**src/rtl/ring_monitor.sv**
```systemverilog
// Observer for a one-hot ring counter: encodes the hot bit and checks one-hot integrity and single-step advance.
// Counts completed laps and errors. Define RING_MONITOR_STALL_EN to accept a repeated position as a legal stall.
module ring_monitor #(
    parameter int N     = 8,
    parameter int IDX_W = $clog2(N),
    parameter int LAP_W = 16,
    parameter int ERR_W = 8
) (
    input  logic             clk_i,
    input  logic             sys_rst_i,
    input  logic [N-1:0]     ring_i,
    input  logic             clr_err_i,
    output logic [IDX_W-1:0] idx_o,
    output logic             idx_valid_o,
    output logic             lap_o,
    output logic [LAP_W-1:0] lap_cnt_o,
    output logic             err_onehot_o,
    output logic             err_seq_o,
    output logic             err_sticky_o,
    output logic [ERR_W-1:0] err_cnt_o
);

    typedef enum logic {
        IDLE  = 1'b0,
        TRACK = 1'b1
    } state_t;

    state_t           state_q, state_d;
    logic [IDX_W-1:0] idx_q, idx_d;
    logic             idx_valid_q, idx_valid_d;
    logic             lap_q, lap_d;
    logic [LAP_W-1:0] lap_cnt_q, lap_cnt_d;
    logic             err_onehot_q, err_onehot_d;
    logic             err_seq_q, err_seq_d;
    logic             err_sticky_q, err_sticky_d;
    logic [ERR_W-1:0] err_cnt_q, err_cnt_d;

    logic             onehot_ok;
    logic [IDX_W-1:0] enc_idx;
    logic [IDX_W-1:0] next_idx;
    logic             stall_ok;
    logic             any_err;
    logic [ERR_W-1:0] err_base;

    // Exactly one bit set: nonzero and clearing the lowest set bit leaves nothing.
    assign onehot_ok = (ring_i != '0) && ((ring_i & (ring_i - N'(1))) == '0);
    assign next_idx  = (idx_q == IDX_W'(N - 1)) ? '0 : idx_q + IDX_W'(1);

`ifdef RING_MONITOR_STALL_EN
    assign stall_ok = (enc_idx == idx_q);
`else
    assign stall_ok = 1'b0;
`endif

    always_comb begin
        enc_idx = '0;
        for (int i = 0; i < N; i++) begin
            if (ring_i[i]) enc_idx = IDX_W'(i);
        end
    end

    // State register
    always_ff @(posedge clk_i) begin
        if (sys_rst_i) state_q <= IDLE;
        else           state_q <= state_d;
    end

    // Next-state logic
    always_comb begin
        state_d = state_q;
        case (state_q)
            IDLE:    if (onehot_ok)  state_d = TRACK;
            TRACK:   if (!onehot_ok) state_d = IDLE;
            default: state_d = IDLE;
        endcase
    end

    // Output / datapath next values
    always_comb begin
        idx_d        = idx_q;
        idx_valid_d  = idx_valid_q;
        lap_d        = 1'b0;
        lap_cnt_d    = lap_cnt_q;
        err_onehot_d = 1'b0;
        err_seq_d    = 1'b0;
        case (state_q)
            IDLE: begin
                if (onehot_ok) begin
                    idx_d       = enc_idx;
                    idx_valid_d = 1'b1;
                end else begin
                    err_onehot_d = 1'b1;
                end
            end
            TRACK: begin
                if (!onehot_ok) begin
                    err_onehot_d = 1'b1;
                    idx_valid_d  = 1'b0;
                end else if (enc_idx == next_idx) begin
                    idx_d = enc_idx;
                    if (enc_idx == '0) begin
                        lap_d     = 1'b1;
                        lap_cnt_d = lap_cnt_q + LAP_W'(1);
                    end
                end else if (!stall_ok) begin
                    err_seq_d = 1'b1;
                    idx_d     = enc_idx;
                end
            end
            default: ;
        endcase

        // An error in the same cycle as a clear wins over the clear.
        any_err      = err_onehot_d | err_seq_d;
        err_base     = clr_err_i ? '0 : err_cnt_q;
        err_cnt_d    = (any_err && (err_base != '1)) ? err_base + ERR_W'(1) : err_base;
        err_sticky_d = any_err | (err_sticky_q & ~clr_err_i);
    end

    always_ff @(posedge clk_i) begin
        if (sys_rst_i) begin
            idx_q        <= '0;
            idx_valid_q  <= 1'b0;
            lap_q        <= 1'b0;
            lap_cnt_q    <= '0;
            err_onehot_q <= 1'b0;
            err_seq_q    <= 1'b0;
            err_sticky_q <= 1'b0;
            err_cnt_q    <= '0;
        end else begin
            idx_q        <= idx_d;
            idx_valid_q  <= idx_valid_d;
            lap_q        <= lap_d;
            lap_cnt_q    <= lap_cnt_d;
            err_onehot_q <= err_onehot_d;
            err_seq_q    <= err_seq_d;
            err_sticky_q <= err_sticky_d;
            err_cnt_q    <= err_cnt_d;
        end
    end

    assign idx_o        = idx_q;
    assign idx_valid_o  = idx_valid_q;
    assign lap_o        = lap_q;
    assign lap_cnt_o    = lap_cnt_q;
    assign err_onehot_o = err_onehot_q;
    assign err_seq_o    = err_seq_q;
    assign err_sticky_o = err_sticky_q;
    assign err_cnt_o    = err_cnt_q;

endmodule

```
**config.mk**
```make
export PLATFORM = asap7
export DESIGN_NAME = ring_monitor
export DESIGN_NICKNAME = d
export VERILOG_FILES = /design/src/rtl/ring_monitor.sv
export SDC_FILE = /design/constraint.sdc
export NUM_CORES = 1
export LEC_CHECK = 0
export BUFFER_PORTS_ARGS = -buffer_cell BUFx2_ASAP7_75t_R
export CORE_UTILIZATION = 30
export CORNER = TC
export CTS_CLUSTER_SIZE = 14
export DETAILED_ROUTE_END_ITERATION = 8
export PLACE_DENSITY = 0.48
export SETUP_SLACK_MARGIN = 15.0
export SLEW_MARGIN = 15
export SYNTH_ARGS = -nofsm -noshare
export SYNTH_HDL_FRONTEND = slang
export SYNTH_SLANG_ARGS = --single-unit
```
**constraint.sdc**
```tcl
# times in ps, capacitances in fF
create_clock -name clk_i -period 450 [get_ports clk_i]
set_clock_uncertainty 20 [all_clocks]
set_input_delay 90 -clock clk_i [delete_from_list [all_inputs] [get_ports clk_i]]
set_output_delay 90 -clock clk_i [all_outputs]
set_load 1 [all_outputs]
```
==> run_results.csv, run 1 <==
group,metric,value,unit
layout,final_cell_area,32.5,um^2
outcome,status,"finished, final reports clean",
cts,clock_latency,52,ps
timing,hold_viol,0,
timing,period_share,0.862,
synthesis,syn_area_per_cell,0.123,um^2
cts,cts_buffers,5,
timing,slew_viol_final,0,
cts,holdBufCountCts,0,
place,postPlaceCellArea,31.8,um^2
layout,drive_above_1_share,0.352,
floorplanning,start_util,0.314,
synthesis,synth_nets,233,
cts,cts_root_buf,"BUFx2",
detailed_routing,drtAntennaViolNets,0,
critical_path,crit_type,"flop to flop",
cts,clk_pin_slew_worst_paths,33,ps
global_routing,grt_pass1_vias,1827,
layout,antennaDiodeCount,0,
global_routing,grt_max_degree,24,
cts,cts_max_level,2,
floorplanning,pin_count,43,
timing,rsz0062_at_grt,"false",
critical_path,crit_arrival,413,ps
synthesis,synth_area,27.2,um^2
global_routing,grt_pass1_wl,836,um
timing,setup_viol,0,
timing,fin_hold_ws,41.0,ps
synthesis,yosysUniqueCellTypes,32,
timing,tightest_slew,162,ps
floorplanning,rows,34,
cts,cts_sinks,33,
floorplanning,die_w,11.5,um
timing,relSlewSlack,0.495,
layout,area_growth,19.3,%
critical_path,slowest_delay,75,ps
place,portBuffers,42,
critical_path,critical_path_required,475,ps
power,power.total,153,uW
critical_path,crit_start,"lap_cnt_o[1]$_SDFFE_PP0P_",
timing,period_minus_slack,388,ps
synthesis,synth-seq-cells,33,
critical_path,worst_path_dominant_cell_family,"simple AND/OR/NAND/NOR gates",
layout,final_common_cell,"BUFx2",
detailed_routing,m4_length,36,um
cts,cts_setup_buffers,0,
power,ir_worst_vdd,0.925,mV
floorplanning,die_h,11.5,um
critical_path,cp_max_fo,6,
layout,layout_common_cells,"48 x BUFx2, 46 x INVx1, 33 x DFFHQNx1",
global_routing,grt_remaining_overflow,0,
critical_path,start_kind,"flop",
global_routing,grt_util_all_layers,0.0484,
place,dp_hpwl,396,um
hold_path,hold_path_class,"flop to flop",
timing,tns,0,ps
cts,cts_tree,"built",
synthesis,synth-warning-count,1,
detailed_routing,viasPerCell,5.79,
detailed_routing,drtIter0Drc,42,
detailed_routing,drc,0,
critical_path,cpMostUsedCell,"OR4x1",
layout,stdcell_count,335,
critical_path,worstSetupEndpointType,"flop",
place,dp.cells,327,
power,power.leakage,28.8,nW
critical_path,cp_cell_sequence,"OR4x1, OR4x1, OR4x1, OR4x1, AOI21x1, AND4x1, OR2x2",
synthesis,synth_sequential_area_ratio,0.354,
cts,post_cts_resize_count,0,
detailed_routing,routedWlPerCell,1.54,um
floorplanning,die_area,133,um^2
critical_path,r2r-start,"lap_cnt_o[1]$_SDFFE_PP0P_",
critical_path,cp_num_buf_inv,0,
detailed_routing,first_pass_iters,3,
detailed_routing,routed_wl,515,um
detailed_routing,via_count,1941,
hold_path,min_from,"lap_cnt_o[2]$_SDFFE_PP0P_",
detailed_routing,wl_m2,223,um
job,maxCapViolCount,0,
critical_path,crit_slowest_cell,"DFFHQNx1",
synthesis,syn_inst,222,
layout,nNetsFinal,277,
detailed_routing,m3_length,233,um
timing,fmax,2580,MHz
cts,clockBufferDepth,2,
place,gp_congestion,0.519,
floorplanning,core,86.8,um^2
power,powerDensity,4700,mW/mm^2
## final timing paths
path | endpoint | slack, ps | cells past startpoint
worst max-delay path | lap_cnt_o[15]$_SDFFE_PP0P_ | 62 | 7
worst min-delay path | lap_cnt_o[2]$_SDFFE_PP0P_ | 41 | 1
worst max register to register | lap_cnt_o[15]$_SDFFE_PP0P_ | 62 | 7
worst min register to register | lap_cnt_o[2]$_SDFFE_PP0P_ | 41 | 1
## kinds of logic after synthesis
kind of cell	Yosys count	synth area share
and+or+nand+nor	77	0.267
buffers and inverters	52	0.0922
AOI/OAI and AO/OA	51	0.234
DFF	33	0.354
xor gates and xnor gates	8	0.0482
adders and majority gates	1	0.00482
## through the flow
step / worst slack (ps) / utilization
after detailed placement: 33.5 / 0.367
after global routing: 49.6 / 0.374
after CTS: 61.1 / 0.374
after floorplan: 66.2 / -
after global placement: 36.2 / 0.367
final: 62.0 / 0.374
## power by group
part / switching (mW) / total (mW) / internal (mW)
Clock: 0.0309 / 0.0494 / 0.0184
Combinational: 0.00818 / 0.0152 / 0.00697
Sequential: 0.000949 / 0.0880 / 0.0871
Total: 0.0401 / 0.153 / 0.112
## metal layers
metal / vias up / GRT usage / share of wire
M1: 841 / - / -
M2: 992 / 0.110 / 0.43
M3: 85 / 0.0887 / 0.45
M4: 23 / 0.0188 / 0.070
M5: 0 / 0.0198 / 0.043
M6: 0 / 0 / 0
M7: - / 0 / 0
## cell type report
type | instances | area (um^2)
Timing Repair Buffer | 43 | 3.15
Fill cell | 450 | 54.3
Clock buffer | 7 | 0.554
Multi-Input combinational cell | 137 | 15.1
Tap cell | 68 | 1.98
Sequential cell | 33 | 9.62
Clock inverter | 1 | 0.0729
Inverter | 46 | 2.01
## synth_stat cells
master    instances  area [um^2]
OA21x2            5        0.510
DFFHQNx1         33         9.62
OR4x1            12         1.22
OA31x2            1        0.219
AND2x2            4        0.350
INVx1            46         2.01
AOI211x1          3        0.525
OR3x1            16         1.40
OAI22x1           1        0.146
AO22x1            2        0.262
OR4x2             3        0.350
AOI21x1           4        0.467
BUFx2             4        0.292
XNOR2x1           2        0.350
AND3x1           13         1.14
MAJx2             1        0.131
OA22x2            1        0.146
XNOR2x2           6        0.962
BUFx4f            1        0.117
BUFx3             1       0.0875
NAND2x1           2        0.175
AO21x1           11        0.962
AND4x1            2        0.204
OR5x1             1        0.117
OR2x2             9        0.787
AOI221x1          1        0.204
NOR3x1            3        0.481
AO211x2           1        0.233
OA211x2          10         1.17
OAI21x1           9         1.05
AO31x2            2        0.467
NOR2x1           12         1.05
## worst reg2reg max path: cells and delay by family (launching register included)
kind	cells	stage delay (ps)
simple gates	6	258
compound gates	1	28
flops	1	75
## flip-flops by register name, summed over array words and instances (netlist names)
signal        flops
err_cnt_o         8
err_onehot_o      1
err_seq_o         1
err_sticky_o      1
idx_o             3
idx_valid_o       1
lap_cnt_o        16
lap_o             1
state_q           1
No activity file was read; power rests on OpenSTA's default activity.
==> inputs of run 2 (changes only) <==
--- a/config.mk
+++ b/config.mk
@@ -11,6 +11,7 @@
 export CTS_CLUSTER_SIZE = 14
 export DETAILED_ROUTE_END_ITERATION = 8
 export PLACE_DENSITY = 0.48
+export REMOVE_ABC_BUFFERS = 1
 export SETUP_SLACK_MARGIN = 15.0
 export SLEW_MARGIN = 15
 export SYNTH_ARGS = -nofsm -noshare
==> run 2 against run 1 <==
Final cell count increased by 0.30%; via count increased by 0.36%; hold slack got worse by 0.66 ps; global-route usage increased by 0.093 points; sequential power about the same; core utilization increased by 0.35 points; register-to-register slack got worse by 5 ps; worst setup slack got worse by 4.6 ps; clock power increased by 27%; maximum frequency decreased by 1.2%; sequential share of layout area decreased by 0.28 points; largest power group unchanged.
==> run_results.csv, run 2 (same netlist as run 1, synthesis figures left out) <==
group,metric,value,unit
cts,clockBufferDepth,2,
cts,cts_buffers,5,
global_routing,grt_pass1_wl,863,um
floorplanning,pin_count,43,
detailed_routing,via_count,1948,
floorplanning,start_util,0.314,
floorplanning,rows,34,
layout,final_common_cell,"BUFx2",
timing,relSlewSlack,0.480,
cts,cts_tree,"built",
detailed_routing,routedWlPerCell,1.54,um
cts,cts_root_buf,"BUFx2",
cts,cts_setup_buffers,0,
layout,largest_reg_flops,16,
global_routing,grt_max_degree,24,
power,p_sw_frac,0.240,
cts,cts_max_level,2,
detailed_routing,first_pass_iters,2,
critical_path,critical_path_required,469,ps
floorplanning,die_h,11.5,um
power,p_clk_frac,0.378,
power,ir_worst_vdd,1.15,mV
outcome,status,"finished, final reports clean",
detailed_routing,routed_wl,518,um
timing,tightest_slew,166,ps
power,p_comb_frac,0.092,
power,power.leakage,29.4,nW
place,dp.cells,328,
global_routing,grt_util_all_layers,0.0493,
cts,post_cts_resize_count,0,
detailed_routing,viasPerCell,5.80,
timing,hold_viol,0,
cts,holdBufCountCts,0,
timing,fmax,2550,MHz
critical_path,crit_type,"flop to flop",
place,portBuffers,42,
critical_path,worstSetupEndpointType,"flop",
layout,drive_above_1_share,0.354,
timing,period_minus_slack,393,ps
place,gp_congestion,0.504,
power,powerDensity,5060,mW/mm^2
detailed_routing,drtIter0Drc,73,
power,power.total,166,uW
layout,nNetsFinal,278,
layout,stdcell_count,336,
timing,period_share,0.872,
detailed_routing,drtAntennaViolNets,0,
timing,slew_viol_final,0,
cts,cts_sinks,33,
timing,rsz0062_at_grt,"false",
global_routing,grt_pass1_vias,1909,
floorplanning,die_area,133,um^2
floorplanning,die_w,11.5,um
timing,tns,0,ps
floorplanning,core,86.8,um^2
layout,finalCoreUtilization,0.378,
cts,clk_pin_slew_worst_paths,35,ps
power,internal-power,126,uW
timing,setup_viol,0,
critical_path,crit_arrival,412,ps
power,p_switching,39.8,uW
layout,layout_common_cells,"48 x BUFx2, 46 x INVx1, 33 x DFFHQNx1",
critical_path,start_kind,"flop",
power,seq_power_share,0.531,
place,dp_hpwl,397,um
detailed_routing,drc,0,
hold_path,hold_path_class,"flop to flop",
layout,antennaDiodeCount,0,
global_routing,grt_remaining_overflow,0,
layout,area_growth,20.5,%
critical_path,cp_max_fo,6,
cts,clock_latency,52,ps
job,maxCapViolCount,0,
-- run 2: cell count changes in the layout (fill, tap and decap cells not counted) --
cell and delta:
BUFx10 +2, INVx3 -1, BUFx4f -1, BUFx3 +1
-- run 2: final cells by class --
class                   instances  area (um^2)
clock buffers                   8        0.846
fillers                       463         54.0
repair buffers                 44         3.24
multi-input cells             137         15.1
inverters                      46         2.01
flip-flops and latches         33         9.62
well taps                      68         1.98
-- run 2: worst paths after layout --
kind                            slack, ps                       from                         end  cells after the start
worst max-delay path                   57  lap_cnt_o[1]$_SDFFE_PP0P_  lap_cnt_o[15]$_SDFFE_PP0P_                      7
worst min register to register         40  lap_cnt_o[2]$_SDFFE_PP0P_   lap_cnt_o[2]$_SDFFE_PP0P_                      1
worst max register to register         57  lap_cnt_o[1]$_SDFFE_PP0P_  lap_cnt_o[15]$_SDFFE_PP0P_                      7
worst min-delay path                   40  lap_cnt_o[2]$_SDFFE_PP0P_   lap_cnt_o[2]$_SDFFE_PP0P_                      1
-- run 2: critical path, cell delays in order (launching register included) --
cell,delay (ps)
DFFHQNx1,75
OR4x1,54
OR4x1,57
OR4x1,44
OR4x1,45
AOI21x1,27
AND4x1,35
OR2x2,20
-- run 2: stage by stage --
stage	setup WS (ps)	hold slack (ps)	cell area, um^2
after floorplan	53.5	37.9	26.7
after global placement	35.9	41.7	31.9
after detailed placement	31.9	42.0	31.9
after CTS	56.3	40.9	32.8
after global routing	46.7	41.6	32.8
final	57.4	40.3	32.8
-- run 2: routing by layer --
| metal | vias to the layer above | global-route usage | routed length (um) |
|---|---|---|---|
| M4 | 30 | 0.0158 | 29 |
| M1 | 843 | - | - |
| M5 | 0 | 0.0210 | 25 |
| M6 | 0 | 0 | 0 |
| M2 | 1002 | 0.110 | 227 |
| M3 | 73 | 0.0942 | 236 |
| M7 | - | 0 | 0 |
-- run 2: power groups by stage --
stage	clock network [mW]	logic [mW]	registers, mW
after floorplan	0	0.00994	0.0918
after global placement	0	0.0154	0.0919
after detailed placement	0	0.0154	0.0919
after CTS	0.0639	0.0154	0.0880
after global routing	0.0664	0.0161	0.0881
final	0.0627	0.0152	0.0880
==> inputs of run 3 (changes only) <==
==> constraint.sdc (replaced) <==
# times in ps, capacitances in fF
create_clock -name clk_i -period 440 [get_ports clk_i]
set_clock_uncertainty 20 [all_clocks]
set_input_delay 88 -clock clk_i [delete_from_list [all_inputs] [get_ports clk_i]]
set_output_delay 88 -clock clk_i [all_outputs]
set_load 0.5 [all_outputs]
==> run 3 against run 2 <==
Core utilization decreased by 0.37 points; combinational power about the same; final cell count decreased by 0.60%; hold slack got worse by 0.30 ps; flip-flop and latch count unchanged; routed wire length decreased by 0.39%; final area decreased by 0.98%; critical endpoint unchanged.
==> run_results.csv, run 3 (same netlist as run 1, synthesis figures left out) <==
group,metric,value,unit
outcome,status,"finished, final reports clean",
floorplanning,rows,34,
hold_path,hold_path_class,"input port to flop",
layout,largest_reg_flops,16,
critical_path,worstSetupEndpointType,"flop",
layout,area_growth,19.3,%
timing,period_minus_slack,389,ps
cts,cts_root_buf,"BUFx2",
detailed_routing,m3_length,242,um
cts,holdBufCountCts,0,
timing,setup_viol,0,
critical_path,crit_end,"lap_cnt_o[15]$_SDFFE_PP0P_",
critical_path,crit_arrival,409,ps
timing,tightest_slew,166,ps
power,power.total,153,uW
power,ir_worst_vdd,1.23,mV
critical_path,cpMostUsedCell,"OR4x1",
critical_path,cp_max_fo,6,
timing,relSlewSlack,0.482,
detailed_routing,routedWlPerCell,1.54,um
detailed_routing,viasPerCell,5.96,
cts,cts_setup_buffers,0,
critical_path,slowest_delay,74,ps
power,powerDensity,4720,mW/mm^2
critical_path,cp_cell_sequence,"OR4x1, OR4x1, OR4x1, OR4x1, AOI21x1, AND4x1, OR2x2",
cts,clk_pin_slew_worst_paths,33,ps
timing,fmax,2570,MHz
detailed_routing,drtIter0Drc,73,
critical_path,crit_slowest_cell,"DFFHQNx1",
timing,rsz0062_at_grt,"false",
layout,nFillCells,459,
place,dp_hpwl,397,um
floorplanning,core,86.8,um^2
detailed_routing,routed_wl,516,um
floorplanning,die_w,11.5,um
cts,cts_sinks,33,
floorplanning,pin_count,43,
job,maxCapViolCount,0,
layout,layout.area.seq,9.62,um^2
detailed_routing,drc,0,
timing,slew_viol_final,0,
place,gp_congestion,0.504,
detailed_routing,m4_length,32,um
cts,cts_buffers,5,
timing,hold_viol,0,
cts,post_cts_resize_count,0,
timing,period_share,0.884,
global_routing,grt_util_all_layers,0.0497,
global_routing,grt_max_degree,24,
detailed_routing,first_pass_iters,4,
cts,clockBufferDepth,2,
floorplanning,start_util,0.314,
floorplanning,die_h,11.5,um
power,power.leakage,29.0,nW
layout,multi_input_area,15.1,um^2
critical_path,crit_type,"flop to flop",
layout,drive_above_1_share,0.350,
global_routing,grt_remaining_overflow,0,
detailed_routing,wl_m2,216,um
layout,antennaDiodeCount,0,
critical_path,r2r_cells,7,
critical_path,rrSetupSlack,51,ps
detailed_routing,via_count,1991,
layout,layout_common_cells,"48 x BUFx2, 46 x INVx1, 33 x DFFHQNx1",
critical_path,start_kind,"flop",
timing,tns,0,ps
layout,final_common_cell,"BUFx2",
critical_path,crit_start,"lap_cnt_o[1]$_SDFFE_PP0P_",
floorplanning,die_area,133,um^2
place,portBuffers,42,
detailed_routing,drtAntennaViolNets,0,
cts,clock_latency,52,ps
critical_path,r2r_end,"lap_cnt_o[15]$_SDFFE_PP0P_",
layout,nNetsFinal,277,
cts,cts_tree,"built",
global_routing,grt_pass1_vias,1941,
critical_path,critical_path_required,460,ps
global_routing,grt_pass1_wl,876,um
cts,cts_max_level,2,
critical_path,r2r-start,"lap_cnt_o[1]$_SDFFE_PP0P_",
-- run 3: changes by cell type in the layout (fill, tap and decap cells not counted), sizes merged --
| cell | change |
|---|---|
| BUF | -2 |
-- run 3: per-layer routing --
layer	vias up	global-route usage	part of all wire
M1	840	-	-
M2	1039	0.112	0.42
M3	84	0.0944	0.47
M4	28	0.0173	0.062
M5	0	0.0204	0.047
M6	0	0	0
M7	-	0	0
-- run 3: worst min-delay path by stage --
stage | from | endpoint | slack, ps | cells after the start
after floorplan | lap_cnt_o[2]$_SDFFE_PP0P_ | lap_cnt_o[2]$_SDFFE_PP0P_ | 38 | 1
after global placement | lap_cnt_o[2]$_SDFFE_PP0P_ | lap_cnt_o[2]$_SDFFE_PP0P_ | 42 | 1
after detailed placement | lap_cnt_o[2]$_SDFFE_PP0P_ | lap_cnt_o[2]$_SDFFE_PP0P_ | 42 | 1
after CTS | lap_cnt_o[2]$_SDFFE_PP0P_ | lap_cnt_o[2]$_SDFFE_PP0P_ | 41 | 1
after global routing | sys_rst_i | err_cnt_o[7]$_SDFF_PP0_ | 41 | 2
final | sys_rst_i | err_cnt_o[7]$_SDFF_PP0_ | 40 | 2
-- run 3: layout make-up --
cell class                      instances  share of cell area
Clock buffer                            7              0.0171
Inverter                               46              0.0620
Timing Repair Buffer                   43              0.0988
Multi-Input combinational cell        137               0.465
Sequential cell                        33               0.296
Tap cell                               68              0.0611
-- run 3: power breakdown --
| group | switching, mW | leakage, nW | internal (mW) |
|---|---|---|---|
| registers | 0.000969 | 7.26 | 0.0891 |
| clock network | 0.0298 | 0.546 | 0.0180 |
| logic | 0.00825 | 21.1 | 0.00713 |
-- run 3: critical path, delay by kind of cell (launching register included) --
family,cells,cell delay (ps)
AND/OR/NAND/NOR,6,254
flip-flops,1,74
AO/OA/AOI/OAI,1,28
-- run 3: metrics by stage --
step / hold WS [ps] / instances / setup slack (ps) / area [um^2] / utilization
floorplan: 37.9 / 216 / 45.5 / 26.7 / -
global placement: 41.8 / 327 / 28.2 / 31.9 / 0.368
detailed placement: 41.6 / 327 / 24.2 / 31.9 / 0.368
CTS: 40.8 / 334 / 49.9 / 32.5 / 0.374
global route: 40.6 / 334 / 37.6 / 32.5 / 0.374
finish: 40.0 / 334 / 51.0 / 32.5 / 0.374
